The PDK used here is ASAP7 with modified .lib files: the timing, capacitance and power values were changed, while the .lef, .gds and wire RC files are unchanged. All results below are for the modified .lib, and differ from what the original PDK gives.

## config.mk

```make
export PLATFORM = asap7
export DESIGN_NAME = timer_ctrl
export DESIGN_NICKNAME = d
export VERILOG_FILES = /design/src/rtl/timer_ctrl_pkg.sv /design/src/rtl/timer_prescaler.sv /design/src/rtl/timer_ctrl.sv
export SDC_FILE = /design/constraint.sdc
export NUM_CORES = 1
export LEC_CHECK = 0
export ABC_CLOCK_PERIOD_IN_PS = 1000
export BUFFER_PORTS_ARGS = -buffer_cell BUFx4_ASAP7_75t_R
export CORE_ASPECT_RATIO = 1.25
export CORE_MARGIN = 1.2
export CORE_UTILIZATION = 42
export CORNER = TC
export DETAILED_ROUTE_END_ITERATION = 8
export GPL_ROUTABILITY_DRIVEN = 0
export PLACE_DENSITY = 0.75
export SETUP_SLACK_MARGIN = 10.0
export SKIP_LAST_GASP = 1
export SYNTH_ARGS = -nofsm -noshare
export SYNTH_HDL_FRONTEND = slang
export SYNTH_SLANG_ARGS = --single-unit
export TC_NLDM_LIB_FILES = /design/modified/asap7sc7p5t_AO_RVT_TT_nldm_211120.lib /design/modified/asap7sc7p5t_INVBUF_RVT_TT_nldm_220122.lib /design/modified/asap7sc7p5t_OA_RVT_TT_nldm_211120.lib /design/modified/asap7sc7p5t_SIMPLE_RVT_TT_nldm_211120.lib /design/modified/asap7sc7p5t_SEQ_RVT_TT_nldm_220123.lib
```

## constraint.sdc

```tcl
# times in ps, capacitances in fF
create_clock -name clk -period 1000 [get_ports clk]
set_clock_uncertainty 5 [all_clocks]
set_input_delay 100 -clock clk [delete_from_list [all_inputs] [get_ports clk]]
set_output_delay 100 -clock clk [all_outputs]
set_load 1 [all_outputs]
```

## src/rtl/timer_ctrl_pkg.sv

```systemverilog
// Shared widths, compare-flag record and stage-1 compare helper for the machine timer.
package timer_ctrl_pkg;

    localparam int MTIME_W = 64;
    localparam int HALF_W  = 32;
    localparam int PS_W    = 16;

    localparam logic [HALF_W-1:0] HALF_MAX = {HALF_W{1'b1}};

    typedef struct packed {
        logic hi_gt;
        logic hi_eq;
        logic lo_ge;
    } cmp_flags_t;

    // Split 64-bit unsigned compare into half-width flags so each stage stays shallow.
    function automatic cmp_flags_t cmp_stage1(
        input logic [MTIME_W-1:0] cur,
        input logic [MTIME_W-1:0] cmp
    );
        cmp_flags_t f;
        f.hi_gt = (cur[MTIME_W-1:HALF_W] >  cmp[MTIME_W-1:HALF_W]);
        f.hi_eq = (cur[MTIME_W-1:HALF_W] == cmp[MTIME_W-1:HALF_W]);
        f.lo_ge = (cur[HALF_W-1:0]       >= cmp[HALF_W-1:0]);
        return f;
    endfunction

endpackage

```

## src/rtl/timer_prescaler.sv

```systemverilog
// Prescaler for the machine timer: divides run cycles by PRESCALE and flags each increment.
module timer_prescaler
    import timer_ctrl_pkg::*;
#(
    parameter int unsigned PRESCALE = 1
) (
    input  logic clk,
    input  logic rst_n,
    input  logic run,
    input  logic clr,
    output logic inc
);

    localparam logic [PS_W-1:0] PS_LAST = PS_W'(PRESCALE - 1);

    logic [PS_W-1:0] ps_cnt_q;
    logic [PS_W-1:0] ps_cnt_d;
    logic            at_last_s;

    assign at_last_s = (ps_cnt_q == PS_LAST);
    // The increment must land on the same edge as the wrap, so it is decoded, not registered.
    assign inc       = run & at_last_s;

    // Next prescale count: holds whenever run is low so halt/en never lose phase.
    always_comb begin
        ps_cnt_d = ps_cnt_q;
        if (clr) begin
            ps_cnt_d = '0;
        end else if (run) begin
            if (at_last_s) begin
                ps_cnt_d = '0;
            end else begin
                ps_cnt_d = ps_cnt_q + 16'd1;
            end
        end else begin
            ps_cnt_d = ps_cnt_q;
        end
    end

    // Prescale count register with synchronous reset.
    always_ff @(posedge clk) begin
        if (!rst_n) begin
            ps_cnt_q <= '0;
        end else begin
            ps_cnt_q <= ps_cnt_d;
        end
    end

endmodule

```

## src/rtl/timer_ctrl.sv

```systemverilog
// Machine timer: prescaled split 64-bit mtime with coherent snapshot, pipelined
// mtimecmp compare driving mtip, and registered software interrupt.
module timer_ctrl
    import timer_ctrl_pkg::*;
#(
    parameter int unsigned PRESCALE = 1
) (
    input  logic               clk,
    input  logic               rst_n,
    input  logic               en,
    input  logic               halt,
    input  logic               clr,
    input  logic [MTIME_W-1:0] mtimecmp,
    input  logic [31:0]        msip,
    output logic [MTIME_W-1:0] mtime,
    output logic               tick,
    output logic               mtip,
    output logic               msip_irq
);

    logic               run_s;
    logic               inc_s;
    logic               lo_max_s;
    logic               unused_msip_s;

    logic [HALF_W-1:0]  lo_q;
    logic [HALF_W-1:0]  lo_d;
    logic [HALF_W-1:0]  hi_q;
    logic [HALF_W-1:0]  hi_d;
    logic               carry_pend_q;
    logic               carry_pend_d;
    logic [MTIME_W-1:0] mtime_q;
    logic [MTIME_W-1:0] mtime_d;
    logic               tick_q;
    cmp_flags_t         flags_q;
    logic               mtip_q;
    logic               msip_irq_q;

    assign run_s         = en & ~halt & ~clr;
    assign lo_max_s      = (lo_q == HALF_MAX);
    assign unused_msip_s = ^msip[31:1];

    timer_prescaler #(
        .PRESCALE (PRESCALE)
    ) u_prescaler (
        .clk   (clk),
        .rst_n (rst_n),
        .run   (run_s),
        .clr   (clr),
        .inc   (inc_s)
    );

    // Counter halves and snapshot; the snapshot skips the one cycle where hi lags a lo wrap.
    always_comb begin
        lo_d         = lo_q;
        hi_d         = hi_q;
        carry_pend_d = carry_pend_q;
        mtime_d      = mtime_q;
        if (clr) begin
            lo_d         = '0;
            hi_d         = '0;
            carry_pend_d = 1'b0;
            mtime_d      = '0;
        end else begin
            if (inc_s) begin
                lo_d = lo_q + 32'd1;
            end else begin
                lo_d = lo_q;
            end
            if (carry_pend_q) begin
                hi_d = hi_q + 32'd1;
            end else begin
                hi_d = hi_q;
            end
            carry_pend_d = inc_s & lo_max_s;
            if (!carry_pend_q) begin
                mtime_d = {hi_q, lo_q};
            end else begin
                mtime_d = mtime_q;
            end
        end
    end

    // State registers, tick, compare pipeline and software interrupt.
    always_ff @(posedge clk) begin
        if (!rst_n) begin
            lo_q         <= '0;
            hi_q         <= '0;
            carry_pend_q <= 1'b0;
            mtime_q      <= '0;
            tick_q       <= 1'b0;
            flags_q      <= '0;
            mtip_q       <= 1'b0;
            msip_irq_q   <= 1'b0;
        end else begin
            lo_q         <= lo_d;
            hi_q         <= hi_d;
            carry_pend_q <= carry_pend_d;
            mtime_q      <= mtime_d;
            tick_q       <= inc_s;
            flags_q      <= cmp_stage1(mtime_q, mtimecmp);
            mtip_q       <= flags_q.hi_gt | (flags_q.hi_eq & flags_q.lo_ge);
            msip_irq_q   <= msip[0];
        end
    end

    assign mtime    = mtime_q;
    assign tick     = tick_q;
    assign mtip     = mtip_q;
    assign msip_irq = msip_irq_q;

endmodule

```

## asap7_excerpts/config.mk

```make
# From asap7/config.mk (excerpt)
# A value set with ?= is a default, which the design's own settings replace.
export DONT_USE_CELLS          = *x1p*_ASAP7* *xp*_ASAP7*
export DONT_USE_CELLS          += SDF* ICG*
export IO_PLACER_H             ?= M4
export IO_PLACER_V             ?= M5
export PLACE_DENSITY ?= 0.60
export MIN_ROUTING_LAYER       ?= M2
export MIN_CLK_ROUTING_LAYER   ?= M4
export MAX_ROUTING_LAYER       ?= M7
```

## asap7_excerpts/tech.lef

```lef
# From asap7/lef/asap7_tech_1x_201209.lef (excerpt)
LAYER M2
  TYPE ROUTING ;
  DIRECTION HORIZONTAL ;
  WIDTH 0.018 ;
  PITCH 0.045 0.036 ;
END M2
LAYER M3
  TYPE ROUTING ;
  DIRECTION VERTICAL ;
  PITCH 0.036 ;
  WIDTH 0.018 ;
END M3
LAYER M4
  TYPE ROUTING ;
  DIRECTION HORIZONTAL ;
  PITCH 0.048 ;
  WIDTH 0.024 ;
END M4
LAYER M5
  TYPE ROUTING ;
  DIRECTION VERTICAL ;
  PITCH 0.048 ;
  WIDTH 0.024 ;
END M5
LAYER M6
  TYPE ROUTING ;
  DIRECTION HORIZONTAL ;
  PITCH 0.064 ;
  WIDTH 0.032 ;
END M6
LAYER M7
  TYPE ROUTING ;
  DIRECTION VERTICAL ;
  PITCH 0.064 ;
  WIDTH 0.032 ;
  TYPE ROUTING ;
  DIRECTION VERTICAL ;
END M7
# From asap7/lef/asap7sc7p5t_28_R_1x_220121a.lef (excerpt)
SITE asap7sc7p5t
  CLASS CORE ;
  SIZE 0.054 BY 0.270 ;
END asap7sc7p5t
```

## asap7_excerpts/setRC.tcl

```tcl
# From asap7/setRC.tcl (excerpt)
# kohm/um and fF/um, for estimates until the routed wires are extracted.
set_layer_rc -layer M2 -resistance 4.62311E-02 -capacitance 1.84542E-01
set_layer_rc -layer M3 -resistance 3.63251E-02 -capacitance 1.53955E-01
set_layer_rc -layer M4 -resistance 2.03083E-02 -capacitance 1.89434E-01
set_layer_rc -layer M5 -resistance 1.93005E-02 -capacitance 1.71593E-01
set_layer_rc -layer M6 -resistance 1.18619E-02 -capacitance 1.76146E-01
set_layer_rc -layer M7 -resistance 1.25311E-02 -capacitance 1.47030E-01
set_wire_rc -signal -resistance 3.23151E-02 -capacitance 1.73323E-01
set_wire_rc -clock -resistance 5.13971E-02 -capacitance 1.44549E-01
```

## asap7_excerpts/modified/cells.lib

```liberty
/* modified .lib: these are not the original PDK's values */
/* An excerpt, not the whole library; the values are the modified ones that the flow read. It holds,
   for a selection of cell families, the type with the most instances after synthesis of run 1. It
   also covers part of the worst setup path after layout of run 1. Delay tables are given for some
   arcs of that path, cut to the rows and columns near its slews and loads. Where several tables fit
   an arc's edges, the slowest sets its delay; tables that set no delay on this path are left out.
   Further tables are examples, with their first few index points only. Units and nominal
   conditions, the same in each file, are given once. Other cells, attributes and tables are
   omitted. */
/* /design/modified/asap7sc7p5t_AO_RVT_TT_nldm_211120.lib (modified) */
library (asap7sc7p5t_AO_RVT_TT_nldm_211120) {
  delay_model : table_lookup;
  capacitive_load_unit (1,ff);
  leakage_power_unit : "1pW";
  time_unit : "1ps";
  voltage_unit : "1V";
  input_threshold_pct_fall : 50;
  input_threshold_pct_rise : 50;
  nom_voltage : 0.7;
  output_threshold_pct_fall : 50;
  output_threshold_pct_rise : 50;
  slew_lower_threshold_pct_fall : 10;
  slew_lower_threshold_pct_rise : 10;
  slew_upper_threshold_pct_fall : 90;
  slew_upper_threshold_pct_rise : 90;
  lu_table_template (delay_template_7x7_x1) {
    variable_1 : input_net_transition;
    variable_2 : total_output_net_capacitance;
  }
  cell (AO21x1_ASAP7_75t_R) {
    area : 0.08748;
    leakage_power () {
      value : 198.986;
    }
    pin (Y) {
      direction : output;
      function : "(A1 * A2) + (B)";
      max_capacitance : 46.08;
      timing () {
        related_pin : "A1";
        timing_sense : positive_unate;
        timing_type : combinational;
        cell_rise (delay_template_7x7_x1) {
          index_1 ("5, 10, 20");
          index_2 ("0.72, 1.44, 2.88");
          values ( \
            "14.1359, 16.9105, 21.9521", \
            "15.0752, 17.8484, 22.8854", \
            "16.8006, 19.5767, 24.6239" \
          );
        }
      }
    }
    pin (A1) {
      direction : input;
      capacitance : 0.45038;
    }
    pin (A2) {
      direction : input;
      capacitance : 0.461716;
    }
    pin (B) {
      direction : input;
      capacitance : 0.462297;
    }
  }
}
/* /design/modified/asap7sc7p5t_INVBUF_RVT_TT_nldm_220122.lib (modified) */
library (asap7sc7p5t_INVBUF_RVT_TT_nldm_211120) {
  lu_table_template (delay_template_7x7_x1) {
    variable_1 : input_net_transition;
    variable_2 : total_output_net_capacitance;
  }
  cell (BUFx2_ASAP7_75t_R) {
    area : 0.0729;
    leakage_power () {
      value : 174.625;
    }
    pin (Y) {
      direction : output;
      function : "A";
      max_capacitance : 92.16;
      timing () {
        related_pin : "A";
        timing_sense : positive_unate;
        timing_type : combinational;
        cell_rise (delay_template_7x7_x1) {
          index_1 ("5, 10");
          index_2 ("1.44, 2.88");
          values ( \
            "13.1971, 15.7809", \
            "14.5824, 17.1119" \
          );
        }
      }
    }
    pin (A) {
      direction : input;
      capacitance : 0.491537;
    }
  }
  cell (INVx1_ASAP7_75t_R) {
    area : 0.04374;
    leakage_power () {
      value : 120.735;
    }
    pin (Y) {
      direction : output;
      function : "!A";
      max_capacitance : 46.08;
      timing () {
        related_pin : "A";
        timing_sense : negative_unate;
        timing_type : combinational;
        cell_rise (delay_template_7x7_x1) {
          index_1 ("5, 10");
          index_2 ("0.72, 1.44, 2.88");
          values ( \
            "4.69686, 6.69205, 10.5913", \
            "5.91556, 7.89881, 11.7728" \
          );
        }
      }
    }
    pin (A) {
      direction : input;
      capacitance : 0.570334;
    }
  }
}
/* /design/modified/asap7sc7p5t_OA_RVT_TT_nldm_211120.lib (modified) */
library (asap7sc7p5t_OA_RVT_TT_nldm_211120) {
  lu_table_template (delay_template_7x7_x1) {
    variable_1 : input_net_transition;
    variable_2 : total_output_net_capacitance;
  }
  power_lut_template (power_template_7x7_x1) {
    variable_1 : input_transition_time;
    variable_2 : total_output_net_capacitance;
  }
  cell (OA211x2_ASAP7_75t_R) {
    area : 0.11664;
    leakage_power () {
      value : 416.713;
    }
    pin (Y) {
      direction : output;
      function : "(A1 * B * C) + (A2 * B * C)";
      max_capacitance : 92.16;
      timing () {
        related_pin : "A1";
        timing_sense : positive_unate;
        timing_type : combinational;
        cell_rise (delay_template_7x7_x1) {
          index_1 ("5, 10");
          index_2 ("1.44, 2.88");
          values ( \
            "14.3271, 16.6071", \
            "15.0944, 17.3774" \
          );
        }
      }
      internal_power () {
        related_pin : "C";
        when : "(!A1 * A2 * B)";
        rise_power (power_template_7x7_x1) {
          index_1 ("5, 10");
          index_2 ("1.44, 2.88");
          values ( \
            "0.142312, 0.146986", \
            "0.140821, 0.145601" \
          );
        }
      }
    }
    pin (A1) {
      direction : input;
      capacitance : 0.395355;
    }
    pin (A2) {
      direction : input;
      capacitance : 0.418695;
    }
    pin (B) {
      direction : input;
      capacitance : 0.318988;
    }
    pin (C) {
      direction : input;
      capacitance : 0.327608;
    }
  }
}
/* /design/modified/asap7sc7p5t_SIMPLE_RVT_TT_nldm_211120.lib (modified) */
library (asap7sc7p5t_SIMPLE_RVT_TT_nldm_211120) {
  lu_table_template (delay_template_7x7_x1) {
    variable_1 : input_net_transition;
    variable_2 : total_output_net_capacitance;
  }
  power_lut_template (power_template_7x7_x1) {
    variable_1 : input_transition_time;
    variable_2 : total_output_net_capacitance;
  }
  cell (AND2x2_ASAP7_75t_R) {
    area : 0.08748;
    pin (Y) {
      direction : output;
      function : "(A * B)";
      max_capacitance : 92.16;
      timing () {
        related_pin : "B";
        timing_sense : positive_unate;
        timing_type : combinational;
        cell_rise (delay_template_7x7_x1) {
          index_1 ("5, 10, 20");
          index_2 ("1.44, 2.88");
          values ( \
            "18.9997, 22.5397", \
            "20.6212, 24.1545", \
            "23.6083, 27.1155" \
          );
        }
      }
    }
    pin (A) {
      direction : input;
      capacitance : 0.575158;
    }
    pin (B) {
      direction : input;
      capacitance : 0.626323;
    }
  }
  cell (AND3x1_ASAP7_75t_R) {
    area : 0.08748;
    leakage_power () {
      value : 242.832;
    }
    pin (Y) {
      direction : output;
      function : "(A * B * C)";
      max_capacitance : 46.08;
    }
    pin (A) {
      direction : input;
      capacitance : 0.701808;
    }
    pin (B) {
      direction : input;
      capacitance : 0.658088;
    }
    pin (C) {
      direction : input;
      capacitance : 0.657225;
    }
  }
  cell (MAJx2_ASAP7_75t_R) {
    area : 0.13122;
    leakage_power () {
      value : 255.633;
    }
    pin (Y) {
      direction : output;
      function : "(A * B) + (A * C) + (B * C)";
      max_capacitance : 92.16;
      timing () {
        related_pin : "A";
        timing_sense : positive_unate;
        timing_type : combinational;
        cell_rise (delay_template_7x7_x1) {
          index_1 ("5, 10, 20");
          index_2 ("1.44, 2.88, 5.76");
          values ( \
            "22.4607, 26.4463, 33.2135", \
            "23.9896, 27.9673, 34.7342", \
            "27.3423, 31.3044, 38.0704" \
          );
        }
      }
    }
    pin (A) {
      direction : input;
      capacitance : 0.484071;
    }
    pin (B) {
      direction : input;
      capacitance : 0.913445;
    }
    pin (C) {
      direction : input;
      capacitance : 0.776798;
    }
  }
  cell (NAND2x1_ASAP7_75t_R) {
    area : 0.08748;
    leakage_power () {
      value : 145.064;
    }
    pin (Y) {
      direction : output;
      function : "(!A) + (!B)";
      max_capacitance : 46.08;
      timing () {
        related_pin : "A";
        timing_sense : negative_unate;
        timing_type : combinational;
        cell_rise (delay_template_7x7_x1) {
          index_1 ("5, 10");
          index_2 ("0.72, 1.44");
          values ( \
            "9.44316, 12.1406", \
            "11.0042, 13.7901" \
          );
        }
      }
      internal_power () {
        related_pin : "B";
        rise_power (power_template_7x7_x1) {
          index_1 ("5, 10, 20");
          index_2 ("0.72, 1.44, 2.88");
          values ( \
            "0.228796, 0.237897, 0.245269", \
            "0.219795, 0.226926, 0.235174", \
            "0.210891, 0.216316, 0.224535" \
          );
        }
      }
    }
    pin (A) {
      direction : input;
      capacitance : 0.881263;
    }
    pin (B) {
      direction : input;
      capacitance : 0.881395;
    }
  }
  cell (NOR2x1_ASAP7_75t_R) {
    area : 0.08748;
    leakage_power () {
      value : 170.691;
    }
    pin (Y) {
      direction : output;
      function : "(!A * !B)";
      max_capacitance : 46.08;
      timing () {
        related_pin : "A";
        timing_sense : negative_unate;
        timing_type : combinational;
        cell_rise (delay_template_7x7_x1) {
          index_1 ("5, 10");
          index_2 ("0.72, 1.44");
          values ( \
            "5.41275, 7.04902", \
            "6.28966, 7.93885" \
          );
        }
      }
    }
    pin (A) {
      direction : input;
      capacitance : 1.08147;
    }
    pin (B) {
      direction : input;
      capacitance : 1.09855;
    }
  }
  cell (OR3x1_ASAP7_75t_R) {
    area : 0.08748;
    leakage_power () {
      value : 184.731;
    }
    pin (Y) {
      direction : output;
      function : "(A) + (B) + (C)";
      max_capacitance : 46.08;
      timing () {
        related_pin : "C";
        timing_sense : positive_unate;
        timing_type : combinational;
        cell_fall (delay_template_7x7_x1) {
          index_1 ("10, 20, 40");
          index_2 ("0.72, 1.44, 2.88, 5.76");
          values ( \
            "29.3647, 32.9975, 39.0072, 49.3723", \
            "31.4741, 35.1018, 41.0867, 51.4857", \
            "35.1989, 38.8624, 44.8886, 55.2583" \
          );
        }
      }
    }
    pin (A) {
      direction : input;
      capacitance : 0.727556;
    }
    pin (B) {
      direction : input;
      capacitance : 0.680266;
    }
    pin (C) {
      direction : input;
      capacitance : 0.680618;
    }
  }
  cell (XOR2x2_ASAP7_75t_R) {
    area : 0.16038;
    leakage_power () {
      value : 622.167;
    }
    pin (Y) {
      direction : output;
      function : "(A * !B) + (!A * B)";
      max_capacitance : 92.16;
      timing () {
        related_pin : "B";
        timing_sense : negative_unate;
        timing_type : combinational;
        when : "A";
        cell_rise (delay_template_7x7_x1) {
          index_1 ("10, 20, 40");
          index_2 ("1.44, 2.88");
          values ( \
            "26.3917, 29.3104", \
            "29.0593, 31.9777", \
            "33.5841, 36.5531" \
          );
        }
      }
    }
    pin (A) {
      direction : input;
      capacitance : 0.84717;
    }
    pin (B) {
      direction : input;
      capacitance : 0.894269;
    }
  }
}
/* /design/modified/asap7sc7p5t_SEQ_RVT_TT_nldm_220123.lib (modified) */
library (asap7sc7p5t_SEQ_RVT_TT_nldm_220123) {
  lu_table_template (delay_template_7x7) {
    variable_1 : input_net_transition;
    variable_2 : total_output_net_capacitance;
  }
  power_lut_template (passive_power_template_7x1) {
    variable_1 : input_transition_time;
  }
  cell (DFFHQNx1_ASAP7_75t_R) {
    area : 0.2916;
    leakage_power () {
      value : 376.769;
    }
    pin (QN) {
      direction : output;
      function : "IQN";
      max_capacitance : 46.08;
    }
    pin (CLK) {
      direction : input;
      capacitance : 0.465241;
      internal_power () {
        when : "(!D * !QN)";
        fall_power (passive_power_template_7x1) {
          index_1 ("5, 10");
          values ( \
            "0.723035, 0.71871" \
          );
        }
      }
    }
    pin (D) {
      direction : input;
      capacitance : 0.547646;
    }
    ff (IQN,IQNN) {
      clocked_on : "CLK";
      next_state : "!D";
    }
  }
  cell (DFFHQNx2_ASAP7_75t_R) {
    area : 0.30618;
    pin (QN) {
      direction : output;
      function : "IQN";
      max_capacitance : 92.16;
      timing () {
        related_pin : "CLK";
        timing_sense : non_unate;
        timing_type : rising_edge;
        cell_fall (delay_template_7x7) {
          index_1 ("10, 20");
          index_2 ("23.04, 46.08");
          values ( \
            "73.6384, 99.9975", \
            "75.8567, 102.215" \
          );
        }
      }
    }
    pin (CLK) {
      direction : input;
      capacitance : 0.465362;
    }
    pin (D) {
      direction : input;
      capacitance : 0.547848;
    }
    ff (IQN,IQNN) {
      clocked_on : "CLK";
      next_state : "!D";
    }
  }
}
```

Results with the modified .lib:
---- Cells and area after synthesis of run 1, for the excerpt's cell types ----
cells by type
  cell type                      count  area (µm²)
  DFFHQNx1                       151    44.032
  NAND2x1                        110    9.623
  BUFx2                          101    7.363
  INVx1                          78     3.412
  OA211x2                        74     8.631
  AND3x1                         53     4.636
  OR3x1                          40     3.499
  AND2x2                         37     3.237
  XOR2x2                         34     5.453
  MAJx2                          14     1.837
  AO21x1                         6      0.525
  NOR2x1                         3      0.262
  types not in the excerpt (23)  189    22.482
  all cells                      890    114.992

---- Worst setup path after layout of run 1, arc by arc ----
Loads are pin plus wire capacitance. Wire resistance can move a delay away from a plain table lookup.
launch
  kind .................................... register -> register
  clock arrival at the launching flip-flop .. 61.1 ps
arcs
  cell type  pins       edges         wire delay to the input (ps)  input slew (ps)  load capacitance (fF)  cell delay (ps)  arrival at the output (ps)
  DFFHQNx2   CLK to QN  rise to fall  0.0                           12.1             41.01                  82.4             143.5
  OR5x1      A to Y     fall to fall  0.9                           121.4            3.33                   75.5             219.8
  OR4x1      C to Y     fall to fall  0.4                           37.4             6.40                   66.3             286.5
  OR3x1      A to Y     fall to fall  1.5                           55.1             5.94                   58.7             346.7
  OR5x1      D to Y     fall to fall  1.6                           50.0             3.61                   68.2             416.4
  OR3x1      C to Y     fall to fall  0.4                           38.2             1.68                   39.5             456.3
  XOR2x2     B to Y     fall to rise  0.1                           19.2             0.72                   27.4             483.7
  AND2x2     B to Y     rise to rise  0.1                           7.3              0.67                   17.8             501.6
end of the path
  arrival ................................. 501.7 ps
  data required time ...................... 1,046.9 ps
  path slack .............................. 545.3 ps

Results with the modified .lib:
==> results of run 1 <==
## critical path, stage by stage (launching register included)
cell and delay (ps):
DFFHQNx2_ASAP7_75t_R 82, OR5x1_ASAP7_75t_R 75, OR4x1_ASAP7_75t_R 66, OR3x1_ASAP7_75t_R 59, OR5x1_ASAP7_75t_R 68, OR3x1_ASAP7_75t_R 39
XOR2x2_ASAP7_75t_R 27, AND2x2_ASAP7_75t_R 18
## metrics by stage
stage	setup WS (ps)	instances
after floorplan	590.4	890
after global placement	530.5	1060
after detailed placement	527.2	1060
after CTS	538.9	1092
after global routing	525.8	1092
final	545.3	1092
## logic make-up (layout without fill, tap and decap cells)
logic type | after synthesis | after routing | share of synthesized area (%)
AND/OR/NAND/NOR | 336 | 336 | 26.56
AO/OA/AOI/OAI | 148 | 148 | 15.60
flip-flops | 151 | 151 | 38.29
adder cells (fa/ha/maj) | 14 | 14 | 1.598
buffers and inverters | 180 | 248 | 9.446
XOR/XNOR | 61 | 61 | 8.508
## sequential cells by signal (all words and copies together), names as in the netlist
register,cells
carry_pend_q,1
mtime,64
hi_q,32
tick,1
flags_q,3
lo_q,32
u_prescaler.ps_cnt_q,16
mtip,1
msip_irq,1
## cell type report
cell class              instances  area (sq um)
clock buffers                  22         4.826
multi-input cells             559         60.10
flip-flops and latches        151         44.05
clock inverters                10         1.356
inverters                      78         3.412
repair buffers                138         14.06
well taps                     134         3.907
fillers                      1361         135.0
## Yosys cell counts, types with 3 or more instances
cell | count | area [sq um]
AND2x2_ASAP7_75t_R | 37 | 3.237
AND3x1_ASAP7_75t_R | 53 | 4.636
AND4x1_ASAP7_75t_R | 13 | 1.327
AO21x1_ASAP7_75t_R | 6 | 0.5249
AO22x1_ASAP7_75t_R | 3 | 0.3937
AOI21x1_ASAP7_75t_R | 4 | 0.4666
AOI22x1_ASAP7_75t_R | 3 | 0.4374
BUFx2_ASAP7_75t_R | 101 | 7.363
DFFHQNx1_ASAP7_75t_R | 151 | 44.03
INVx1_ASAP7_75t_R | 78 | 3.412
MAJx2_ASAP7_75t_R | 14 | 1.837
NAND2x1_ASAP7_75t_R | 110 | 9.623
NOR2x1_ASAP7_75t_R | 3 | 0.2624
OA211x2_ASAP7_75t_R | 74 | 8.631
OA21x2_ASAP7_75t_R | 14 | 1.429
OA22x2_ASAP7_75t_R | 7 | 1.021
OAI21x1_ASAP7_75t_R | 23 | 2.683
OAI22x1_ASAP7_75t_R | 4 | 0.5832
OR2x2_ASAP7_75t_R | 38 | 3.324
OR3x1_ASAP7_75t_R | 40 | 3.499
OR4x1_ASAP7_75t_R | 24 | 2.449
OR5x1_ASAP7_75t_R | 14 | 1.633
XNOR2x2_ASAP7_75t_R | 27 | 4.330
XOR2x2_ASAP7_75t_R | 34 | 5.453
## worst max-delay path by stage
stage	to	slack, ps	depth (start not counted)	start
after CTS	hi_q[31]	539	7	carry_pend_q
after global placement	lo_q[30]	530	8	en
final	hi_q[31]	545	7	carry_pend_q
after global routing	hi_q[31]	526	7	carry_pend_q
after floorplan	u_prescaler.ps_cnt_q[15]	590	7	halt
after detailed placement	lo_q[30]	527	8	en
## power by group through the flow
stage | registers, mW | logic [mW] | clock network [mW]
2_1_floorplan | 0.234 | 0.0106 | 0
3_3_place_gp | 0.234 | 0.0192 | 0
3_5_place_dp | 0.234 | 0.0193 | 0
4_1_cts | 0.228 | 0.0194 | 0.163
5_1_grt | 0.227 | 0.0202 | 0.168
6_report | 0.228 | 0.0192 | 0.161
## per-layer routing
metal | vias up | track usage (%) | routed length (um)
M3 | 297 | 13.97 | 1002
M5 | 0 | 2.813 | 101
M7 | - | 0 | 0
M1 | 3099 | - | -
M2 | 4046 | 14.62 | 812
M6 | 0 | 0 | 0
M4 | 99 | 2.267 | 120
==> metrics.txt, run 1 <==
# TYPE chip_impl_metric gauge
chip_impl_metric{name="placement.io_buffers",unit=""} 136
chip_impl_metric{name="totalNegativeSetupSlack",unit="ps"} 0
chip_impl_metric{name="std_cell_core_area",unit="sq um"} 266.7
chip_impl_metric{name="initialDrtViolationCount",unit=""} 152
chip_impl_metric{name="yosys_warnings",unit=""} 1
chip_impl_metric{name="distinct_cells_synth",unit=""} 35
chip_impl_info{name="cts_root_buffer",value="BUFx4_ASAP7_75t_R"} 1
chip_impl_metric{name="postCtsResizedCells",unit=""} 0
chip_impl_metric{name="post_drt_via_cell_ratio",unit=""} 6.906
chip_impl_metric{name="grt_pass1_vias",unit=""} 7247
chip_impl_metric{name="synthesis.area",unit="sq um"} 115.0
chip_impl_metric{name="place_hpwl",unit="um"} 1516
chip_impl_metric{name="routed-via-count",unit=""} 7541
chip_impl_metric{name="post_synth.cell_area_avg",unit="sq um"} 0.1292
chip_impl_metric{name="timing.critical_path.arrival",unit="ps"} 502
chip_impl_metric{name="remaining_drc_errors",unit=""} 0
chip_impl_metric{name="track_usage",unit="%"} 6.908
chip_impl_metric{name="num_antenna_cells",unit=""} 0
chip_impl_metric{name="finalWirelength",unit="um"} 2035
chip_impl_metric{name="critPathMaxFanout",unit=""} 55
chip_impl_metric{name="power_density",unit="nW/um^2"} 3097
chip_impl_metric{name="synth.net_count",unit=""} 991
chip_impl_metric{name="yosysSeqAreaShare",unit="%"} 38.29
chip_impl_metric{name="total_leakage_power",unit="nW"} 248.4
chip_impl_metric{name="finalHoldWorstSlack",unit="ps"} 36.90
chip_impl_info{name="whs_endpoint",value="mtip"} 1
chip_impl_metric{name="flow.area_growth_from_synthesis",unit="%"} 14.53
chip_impl_metric{name="design_area",unit="sq um"} 131.7
chip_impl_metric{name="detail_route.first_pass.iterations",unit=""} 4
chip_impl_metric{name="cts-hold-fix-buffers",unit=""} 0
chip_impl_info{name="timing.hold.worst.class",value="flop to flop"} 1
chip_impl_metric{name="layout-drive-gt1-share",unit="%"} 43.84
chip_impl_metric{name="achievable-frequency",unit="GHz"} 2.199
chip_impl_metric{name="cts_max_path_buffers",unit=""} 2
chip_impl_metric{name="detail-route-antenna-nets",unit=""} 0
chip_impl_info{name="mostFrequentLayoutCells",value="DFFHQNx1_ASAP7_75t_R (150), BUFx4_ASAP7_75t_R (137), NAND2x1_ASAP7_75t_R (110), INVx1_ASAP7_75t_R (78), OA211x2_ASAP7_75t_R (74)"} 1
chip_impl_metric{name="cts-buffers-inserted",unit=""} 17
chip_impl_metric{name="clkPwrFrac",unit="%"} 39.4
chip_impl_metric{name="power_frac_comb",unit="%"} 4.7
chip_impl_metric{name="cp_data_required_time",unit="ps"} 1047
chip_impl_info{name="endpoint_kind",value="flop"} 1
chip_impl_metric{name="grt_max_degree",unit=""} 79
chip_impl_metric{name="clock_pin_slew_reported_for_the_worst_setup_and_hold_paths_after_clock_tree_synthesis",unit="ps"} 12
chip_impl_metric{name="die_area",unit="sq um"} 359.4
chip_impl_info{name="unrepaired_setup_endpoints_after_global_routing",value="false"} 1
chip_impl_metric{name="net_sw_share",unit="%"} 20.06
chip_impl_metric{name="die_w",unit="um"} 17.20
chip_impl_metric{name="nets",unit=""} 1046
chip_impl_metric{name="num_io_pins",unit=""} 168
chip_impl_info{name="critPathLaunchType",value="flop"} 1
chip_impl_metric{name="power.ir.vdd_worst",unit="mV"} 1.190
chip_impl_metric{name="timing_max_transition_violations_final",unit=""} 0
chip_impl_metric{name="power.total",unit="mW"} 0.4078
chip_impl_metric{name="post_syn_instances",unit=""} 890
chip_impl_metric{name="avgRoutedWirePerCell",unit="um"} 1.864
chip_impl_metric{name="post-cts-setup-buffers",unit=""} 0
chip_impl_metric{name="slew_headroom",unit="%"} 29.52
chip_impl_metric{name="switching_power",unit="mW"} 0.08180
chip_impl_metric{name="clock_sink_count",unit=""} 151
chip_impl_metric{name="gr-total-overflow",unit=""} 0
chip_impl_info{name="path_class",value="flop to flop"} 1
chip_impl_metric{name="grt_pass1_wl",unit="um"} 3298
chip_impl_metric{name="final_min_period_over_clock_period",unit="%"} 45.47
chip_impl_metric{name="post_dp_cell_area",unit="sq um"} 125.5
chip_impl_metric{name="power_report.internal_total",unit="mW"} 0.3258
chip_impl_metric{name="start_util",unit="%"} 43.12
chip_impl_info{name="crit-reg2reg-capture",value="hi_q[31]"} 1
chip_impl_metric{name="die_y",unit="um"} 20.90
chip_impl_info{name="reg2reg_from",value="carry_pend_q"} 1
chip_impl_metric{name="power.share.sequential",unit="%"} 55.9
chip_impl_metric{name="asyncSetResetFlopFracSynth",unit="%"} 0
chip_impl_metric{name="worst-slew-pin-transition",unit="ps"} 225.5
chip_impl_metric{name="final_core_utilization",unit="%"} 49.38
chip_impl_metric{name="timing.max_cap.violations",unit=""} 0
chip_impl_metric{name="minimum_clock_period_after_layout",unit="ps"} 454.7
chip_impl_info{name="layout.cells.most_common",value="DFFHQNx1_ASAP7_75t_R"} 1
chip_impl_metric{name="h_tree_levels",unit=""} 4
chip_impl_info{name="cts_tree",value="built"} 1
chip_impl_metric{name="placement_rows",unit=""} 67
chip_impl_metric{name="ys_seq_elements",unit=""} 151
chip_impl_metric{name="setup.reg_to_reg.worst_slack",unit="ps"} 545
chip_impl_metric{name="worst_skew_pair.late_latency",unit="ps"} 62
chip_impl_metric{name="min_path_cells",unit=""} 2
chip_impl_metric{name="r2r_cells",unit=""} 7
chip_impl_metric{name="final_setup_violation_count",unit=""} 0
chip_impl_metric{name="hold_viol_final",unit=""} 0
chip_impl_info{name="synth-main-ff-cell",value="DFFHQNx1_ASAP7_75t_R"} 1
chip_impl_info{name="hold_start",value="flags_q[0]"} 1
chip_impl_info{name="outcome",value="completed"} 1
Power figures use the tool's default switching activity.
==> run 2: changes to the inputs <==
ABC_AREA = 1   (was unset)
ABC_CLOCK_PERIOD_IN_PS = 470   (was 1000)
PLACE_DENSITY = 0.74   (was 0.75)
clock period = 470 ps   (was 1000 ps; I/O delays follow)
Results with the modified .lib:
==> run 2 against run 1 <==
  * Routed wire length is 19% higher
  * Flip-flop and latch count stayed put
  * Final cell count is 33% higher
  * Sequential power grew 110%
  * Count of clock-buffer cells in the layout is 1 higher
  * Area after synthesis up 15%
  * Clock power is 110% higher
  * Global-route usage grew 0.44 points
  * Via count grew 22%
  * Sequential share of layout area fell by 4.7 points
  * Largest cell class unchanged
==> metrics.txt, run 2 <==
# TYPE chip_impl_metric gauge
chip_impl_metric{name="yosysSeqAreaShare",unit="%"} 33.17
chip_impl_metric{name="worst-slew-pin-transition",unit="ps"} 151.8
chip_impl_metric{name="place_ws",unit="ps"} 219.8
chip_impl_metric{name="post-cts-setup-buffers",unit=""} 0
chip_impl_metric{name="flow.area_growth_from_synthesis",unit="%"} 15.50
chip_impl_metric{name="power_density",unit="nW/um^2"} 5667
chip_impl_info{name="path_class",value="input pin to flop"} 1
chip_impl_info{name="synth.largest_area_cell",value="DFFHQNx1_ASAP7_75t_R"} 1
chip_impl_metric{name="placement_rows",unit=""} 73
chip_impl_metric{name="critPathMaxFanout",unit=""} 61
chip_impl_info{name="cts_root_buffer",value="BUFx4_ASAP7_75t_R"} 1
chip_impl_metric{name="total_leakage_power",unit="nW"} 265.2
chip_impl_metric{name="routed-via-count",unit=""} 9210
chip_impl_metric{name="switching_power",unit="mW"} 0.1736
chip_impl_metric{name="slew_headroom",unit="%"} 52.58
chip_impl_info{name="synthTopCellsByArea",value="DFFHQNx1_ASAP7_75t_R (33%), AO21x1_ASAP7_75t_R (11%), INVx1_ASAP7_75t_R (9.6%)"} 1
chip_impl_metric{name="final_core_utilization",unit="%"} 49.16
chip_impl_metric{name="timing.max_cap.violations",unit=""} 0
chip_impl_metric{name="fill_cells",unit=""} 1657
chip_impl_metric{name="h_tree_levels",unit=""} 4
chip_impl_metric{name="asyncSetResetFlopFracSynth",unit="%"} 0
chip_impl_metric{name="synth.net_count",unit=""} 1286
chip_impl_metric{name="grt_pass1_wl",unit="um"} 4029
chip_impl_metric{name="achievable-frequency",unit="GHz"} 4.392
chip_impl_metric{name="std_cell_core_area",unit="sq um"} 311.9
chip_impl_metric{name="post_syn_instances",unit=""} 1185
chip_impl_info{name="timing.hold.worst.class",value="input pin to flop"} 1
chip_impl_metric{name="net_sw_share",unit="%"} 19.98
chip_impl_metric{name="ys_seq_elements",unit=""} 151
chip_impl_metric{name="worst_skew_pair.late_latency",unit="ps"} 63
chip_impl_metric{name="totalNegativeSetupSlack",unit="ps"} 0
chip_impl_metric{name="detail-route-antenna-nets",unit=""} 0
chip_impl_metric{name="minimum_clock_period_after_layout",unit="ps"} 227.7
chip_impl_metric{name="remaining_drc_errors",unit=""} 0
chip_impl_info{name="layout.cells.most_common",value="INVx1_ASAP7_75t_R"} 1
chip_impl_metric{name="clkPwrFrac",unit="%"} 38.7
chip_impl_metric{name="hold_viol_final",unit=""} 0
chip_impl_metric{name="clock_pin_slew_reported_for_the_worst_setup_and_hold_paths_after_clock_tree_synthesis",unit="ps"} 12
chip_impl_metric{name="cts_max_path_buffers",unit=""} 2
chip_impl_metric{name="grt_max_degree",unit=""} 67
chip_impl_info{name="unrepaired_setup_endpoints_after_global_routing",value="false"} 1
chip_impl_metric{name="gr-total-overflow",unit=""} 0
chip_impl_metric{name="layout-drive-gt1-share",unit="%"} 24.49
chip_impl_metric{name="place_hpwl",unit="um"} 1902
chip_impl_info{name="critPathLaunchType",value="input pin"} 1
chip_impl_metric{name="power.ir.vdd_worst",unit="mV"} 2.571
chip_impl_metric{name="finalWirelength",unit="um"} 2428
chip_impl_metric{name="die_area",unit="sq um"} 407.6
chip_impl_info{name="cts_tree",value="built"} 1
chip_impl_info{name="endpoint_kind",value="flop"} 1
chip_impl_metric{name="post_drt_via_cell_ratio",unit=""} 6.321
chip_impl_metric{name="largest_reg_flops",unit=""} 64
chip_impl_metric{name="initialDrtViolationCount",unit=""} 175
chip_impl_metric{name="avgRoutedWirePerCell",unit="um"} 1.666
chip_impl_metric{name="die_w",unit="um"} 18.30
chip_impl_metric{name="clock_sink_count",unit=""} 151
chip_impl_metric{name="num_antenna_cells",unit=""} 0
chip_impl_metric{name="power_report.internal_total",unit="mW"} 0.6949
chip_impl_metric{name="distinct_cells_synth",unit=""} 39
chip_impl_metric{name="synthesis.area",unit="sq um"} 132.7
chip_impl_info{name="mostFrequentLayoutCells",value="INVx1_ASAP7_75t_R (291), AO21x1_ASAP7_75t_R (172), DFFHQNx1_ASAP7_75t_R (151), BUFx4_ASAP7_75t_R (137), NOR2x1_ASAP7_75t_R (115)"} 1
chip_impl_info{name="outcome",value="completed"} 1
chip_impl_metric{name="timing_max_transition_violations_final",unit=""} 0
chip_impl_metric{name="start_util",unit="%"} 42.56
chip_impl_metric{name="final_min_period_over_clock_period",unit="%"} 48.44
chip_impl_metric{name="placement.io_buffers",unit=""} 136
chip_impl_info{name="synth-main-ff-cell",value="DFFHQNx1_ASAP7_75t_R"} 1
chip_impl_metric{name="detail_route.first_pass.iterations",unit=""} 3
chip_impl_info{name="ys_top_cells_by_count",value="INVx1_ASAP7_75t_R (292), AO21x1_ASAP7_75t_R (172), DFFHQNx1_ASAP7_75t_R (151)"} 1
chip_impl_metric{name="final_critical_path_setup_slack",unit="ps"} 242.3
chip_impl_info{name="yosys.cell_count.top_type",value="INVx1_ASAP7_75t_R"} 1
chip_impl_metric{name="synth_top_cell_area_share",unit="%"} 33.17
chip_impl_metric{name="power.share.sequential",unit="%"} 55.9
chip_impl_metric{name="die_y",unit="um"} 22.28
chip_impl_metric{name="post_synth.cell_area_avg",unit="sq um"} 0.1120
chip_impl_metric{name="final_setup_violation_count",unit=""} 0
chip_impl_metric{name="nets",unit=""} 1399
chip_impl_metric{name="post_dp_cell_area",unit="sq um"} 147.6
chip_impl_metric{name="yosys_warnings",unit=""} 1
chip_impl_metric{name="cts-buffers-inserted",unit=""} 17
chip_impl_metric{name="design_area",unit="sq um"} 153.3
chip_impl_metric{name="timing.critical_path.arrival",unit="ps"} 273
chip_impl_metric{name="power_frac_comb",unit="%"} 5.4
chip_impl_metric{name="cp_data_required_time",unit="ps"} 515
chip_impl_metric{name="num_io_pins",unit=""} 168
chip_impl_metric{name="grt_pass1_vias",unit=""} 9005
chip_impl_metric{name="track_usage",unit="%"} 7.350
## run 2: cell count changes after synthesis, moves of 26 or more
cell	change
INVx1_ASAP7_75t_R	+214
AO21x1_ASAP7_75t_R	+166
NOR2x1_ASAP7_75t_R	+112
BUFx2_ASAP7_75t_R	-59
OA211x2_ASAP7_75t_R	-59
NAND2x1_ASAP7_75t_R	-47
OA21x2_ASAP7_75t_R	+37
OR2x2_ASAP7_75t_R	-36
AOI21x1_ASAP7_75t_R	+33
OR3x1_ASAP7_75t_R	-31
NOR3x1_ASAP7_75t_R	+28
XOR2x2_ASAP7_75t_R	-27
OAI21x1_ASAP7_75t_R	+26
## run 2: cell type report
class                           instances  area (sq um)  area share [%]
Clock inverter                          9        0.7290          0.4755
Sequential cell                       151         44.03           28.72
Inverter                              296         13.03           8.502
Multi-Input combinational cell        691         71.95           46.93
Timing Repair Buffer                  141         14.36           9.368
Clock buffer                           23         4.943           3.224
Tap cell                              146         4.257           2.777
## run 2: per-layer routing
layer,vias up,GRT usage (%),part of all wire (%),wire (um)
M7,-,0,0,0
M6,0,0,0,0
M5,0,2.766,4.7,114
M4,101,1.897,5.0,122
M3,290,16.01,52,1265
M2,4845,14.86,38,926
M1,3974,-,-,-
## run 2: power by group through the flow
stage                     Sequential, mW  Clock, mW  Combinational [mW]
after floorplan                    0.497          0              0.0284
after global placement             0.497          0              0.0465
after detailed placement           0.497          0              0.0472
after CTS                          0.485      0.340              0.0473
after global routing               0.484      0.353              0.0496
final                              0.485      0.337              0.0470
## run 2: stage by stage
step | cells | hold slack (ps) | total power, mW
after CTS | 1457 | 0.8061 | 0.8732
after floorplan | 1185 | 31.33 | 0.5258
after global routing | 1457 | 0.4904 | 0.8867
final | 1457 | 4.452 | 0.8688
after global placement | 1424 | 33.31 | 0.5439
after detailed placement | 1424 | 33.21 | 0.5446
## run 2: critical path: stages
cell and delay (ps):
BUFx2_ASAP7_75t_R 10, BUFx4_ASAP7_75t_R 19, INVx1_ASAP7_75t_R 18, NOR2x1_ASAP7_75t_R 12, INVx2_ASAP7_75t_R 27, BUFx6f_ASAP7_75t_R 35, AO21x1_ASAP7_75t_R 33, AO21x1_ASAP7_75t_R 18
INVx1_ASAP7_75t_R 5
## run 2: timing repair
item                                   4_1_cts  5_1_grt
gates resized for setup                      0        0
endpoints found under the hold margin        2        0
hold buffers                                 1        0
## run 2: path summary, 6_finish.rpt
| check | cells after the start | start | endpoint | slack [ps] |
|---|---|---|---|---|
| hold / removal | 2 | msip[0] | msip_irq | 4 |
| setup reg to reg | 7 | carry_pend_q | hi_q[28] | 243 |
| setup / recovery | 9 | rst_n | mtime[4] | 242 |
| hold reg to reg | 1 | hi_q[29] | hi_q[29] | 33 |
## run 2: cell families after synthesis
group	count (synthesis)	share of synthesized area, %
AOI/OAI and AO/OA	357	27.80
xor gates and xnor gates	17	2.054
adders and majority gates	6	0.5931
buffers and inverters	343	12.62
DFF	151	33.17
and+or+nand+nor	311	23.76
==> run 3: changes to the inputs <==
ABC_CLOCK_PERIOD_IN_PS = 190   (was 470)
PLACE_DENSITY = 0.76   (was 0.74)
clock period = 190 ps   (was 470 ps; I/O delays follow)
Results with the modified .lib:
==> run 3 against run 2 <==
  * Via count rose by 5.7%
  * Flip-flop and latch count did not move
  * Routed wire length increased by 6.1%
  * Global-route usage increased by 0.38 points
  * Worst setup slack got worse by 240 ps
  * Sequential power increased by 150%
  * Clock power up 140%
  * Cell area grew 8.2%
  * Count of clock-buffer cells in the layout down 2
  * Critical path depth grew 4
  * Critical endpoint is now hi_q[20]
  * Largest cell class unchanged
==> metrics.txt, run 3 (synthesized netlist as in run 2, its figures left out) <==
# TYPE chip_impl_metric gauge
chip_impl_metric{name="power_density",unit="nW/um^2"} 12920
chip_impl_metric{name="power.total",unit="mW"} 2.142
chip_impl_metric{name="layout-drive-gt1-share",unit="%"} 32.75
chip_impl_metric{name="largest_reg_flops",unit=""} 64
chip_impl_metric{name="post_dp_cell_area",unit="sq um"} 153.6
chip_impl_metric{name="timing.max_cap.violations",unit=""} 0
chip_impl_info{name="hold_start",value="mtimecmp[5]"} 1
chip_impl_metric{name="avgRoutedWirePerCell",unit="um"} 1.630
chip_impl_metric{name="flow.area_growth_from_synthesis",unit="%"} 24.96
chip_impl_metric{name="finalHoldWorstSlack",unit="ps"} 1.502
chip_impl_info{name="startpoint",value="hi_q[1]"} 1
chip_impl_metric{name="die_area",unit="sq um"} 407.6
chip_impl_metric{name="minimum_clock_period_after_layout",unit="ps"} 188.6
chip_impl_info{name="mostFrequentLayoutCells",value="INVx1_ASAP7_75t_R (281), AO21x1_ASAP7_75t_R (172), DFFHQNx1_ASAP7_75t_R (150), BUFx4_ASAP7_75t_R (137), NOR2x1_ASAP7_75t_R (113)"} 1
chip_impl_metric{name="cts_max_path_buffers",unit=""} 2
chip_impl_metric{name="total_leakage_power",unit="nW"} 301.9
chip_impl_metric{name="timing_max_transition_violations_final",unit=""} 0
chip_impl_metric{name="clock_pin_slew_reported_for_the_worst_setup_and_hold_paths_after_clock_tree_synthesis",unit="ps"} 12
chip_impl_metric{name="worst-slew-pin-transition",unit="ps"} 62.75
chip_impl_metric{name="finalWirelength",unit="um"} 2577
chip_impl_info{name="cts_root_buffer",value="BUFx4_ASAP7_75t_R"} 1
chip_impl_metric{name="post_drt_via_cell_ratio",unit=""} 6.158
chip_impl_metric{name="power.ir.vdd_worst",unit="mV"} 6.475
chip_impl_info{name="endpoint_kind",value="flop"} 1
chip_impl_metric{name="grt_pass1_vias",unit=""} 9502
chip_impl_metric{name="die_y",unit="um"} 22.28
chip_impl_metric{name="num_io_pins",unit=""} 168
chip_impl_metric{name="clock_sink_count",unit=""} 151
chip_impl_info{name="layout.cells.most_common",value="INVx1_ASAP7_75t_R"} 1
chip_impl_metric{name="final_core_utilization",unit="%"} 53.19
chip_impl_metric{name="timing.critical_path.arrival",unit="ps"} 236
chip_impl_metric{name="placement.io_buffers",unit=""} 136
chip_impl_metric{name="start_util",unit="%"} 42.56
chip_impl_metric{name="initialDrtViolationCount",unit=""} 159
chip_impl_metric{name="place_hpwl",unit="um"} 2014
chip_impl_metric{name="die_w",unit="um"} 18.30
chip_impl_metric{name="detail-route-antenna-nets",unit=""} 0
chip_impl_metric{name="grt_max_degree",unit=""} 47
chip_impl_metric{name="worst_skew_pair.late_latency",unit="ps"} 64
chip_impl_info{name="path_class",value="flop to flop"} 1
chip_impl_metric{name="nets",unit=""} 1523
chip_impl_metric{name="design_area",unit="sq um"} 165.9
chip_impl_metric{name="cp_data_required_time",unit="ps"} 237
chip_impl_metric{name="slew_headroom",unit="%"} 80.39
chip_impl_metric{name="achievable-frequency",unit="GHz"} 5.301
chip_impl_metric{name="placement_rows",unit=""} 73
chip_impl_metric{name="cts-buffers-inserted",unit=""} 17
chip_impl_metric{name="final_setup_violation_count",unit=""} 0
chip_impl_info{name="cts_tree",value="built"} 1
chip_impl_info{name="unrepaired_setup_endpoints_after_global_routing",value="true"} 1
chip_impl_metric{name="track_usage",unit="%"} 7.730
chip_impl_metric{name="final_min_period_over_clock_period",unit="%"} 99.28
chip_impl_metric{name="critPathMaxFanout",unit=""} 4
chip_impl_info{name="reg2reg_from",value="hi_q[1]"} 1
chip_impl_info{name="outcome",value="completed"} 1
chip_impl_metric{name="gr-total-overflow",unit=""} 0
chip_impl_metric{name="routed-via-count",unit=""} 9736
chip_impl_metric{name="num_antenna_cells",unit=""} 0
chip_impl_metric{name="detail_route.first_pass.iterations",unit=""} 4
chip_impl_metric{name="std_cell_core_area",unit="sq um"} 311.9
chip_impl_metric{name="fill_cells",unit=""} 1589
chip_impl_metric{name="grt_pass1_wl",unit="um"} 4258
chip_impl_info{name="timing.hold.worst.class",value="input pin to flop"} 1
chip_impl_info{name="critPathLaunchType",value="flop"} 1
chip_impl_metric{name="h_tree_levels",unit=""} 4
chip_impl_metric{name="remaining_drc_errors",unit=""} 0
chip_impl_metric{name="hold_viol_final",unit=""} 0
==> run 3: cell count changes in the layout (fill, tap and decap cells not counted), moves of 8 or more <==
cell	delta
INVx1_ASAP7_75t_R	-10
BUFx3_ASAP7_75t_R	+91
BUFx2_ASAP7_75t_R	+16
INVx2_ASAP7_75t_R	+8
BUFx6f_ASAP7_75t_R	+14
==> run 3: layer usage <==
metal  vias up  track usage [%]  wire [um]
M1        4221                -          -
M2        5101            15.77        958
M3         319            17.01       1376
M4          95            1.991        144
M5           0            2.524         98
M6           0                0          0
M7           -                0          0
==> run 3: critical path, cell delays in order, from the launching register on <==
cell,delay [ps]
DFFHQNx1_ASAP7_75t_R,38
NOR2x1_ASAP7_75t_R,11
INVx1_ASAP7_75t_R,8
NOR2x1_ASAP7_75t_R,7
INVx2_ASAP7_75t_R,7
NOR2x1_ASAP7_75t_R,6
INVx2_ASAP7_75t_R,6
NOR2x1_ASAP7_75t_R,7
AND3x4_ASAP7_75t_R,27
NAND2x2_ASAP7_75t_R,16
INVx2_ASAP7_75t_R,10
NAND2x2_ASAP7_75t_R,12
OAI21x1_ASAP7_75t_R,6
AOI21x1_ASAP7_75t_R,10
==> run 3: where the power goes <==
part           internal (mW)  switching (mW)
logic                 0.0653          0.0630
clock network          0.428           0.387
registers               1.20        0.000692
total                   1.69           0.451
==> run 3: repair_timing <==
action | in CTS | in global routing
setup endpoints to repair | 45 | 62
gates cloned | 1 | 0
pin swaps | 15 | 37
setup buffers | 18 | 25
gates resized for setup | 12 | 13
hold buffers | 17 | 1
hold endpoints to repair | 6 | 1
==> run 3: layout make-up <==
class	count	area, sq um	share of cell area, %
multi-input cells	691	73.03	44.03
flip-flops and latches	151	44.05	26.56
repair buffers	265	25.79	15.55
inverters	296	13.22	7.973
clock buffers	21	4.476	2.699
well taps	146	4.257	2.567
clock inverters	11	1.035	0.6241
==> run 3: through the flow <==
stage                     TNS (ps)  instances  setup WS, ps
after floorplan            -0.7262       1185       -0.7262
after global placement     -0.7922       1487       -0.5217
after detailed placement    -20.29       1487        -2.809
after CTS                  -0.1073       1555       -0.1073
after global routing        -52.18       1581        -6.001
final                            0       1581         1.370
==> run 3: final timing paths <==
| kind | endpoint | cells after the start | slack (ps) |
|---|---|---|---|
| min reg2reg | hi_q[29] | 1 | 33 |
| min | flags_q[0] | 9 | 2 |
| max reg2reg | hi_q[20] | 13 | 1 |
| max | hi_q[20] | 13 | 1 |
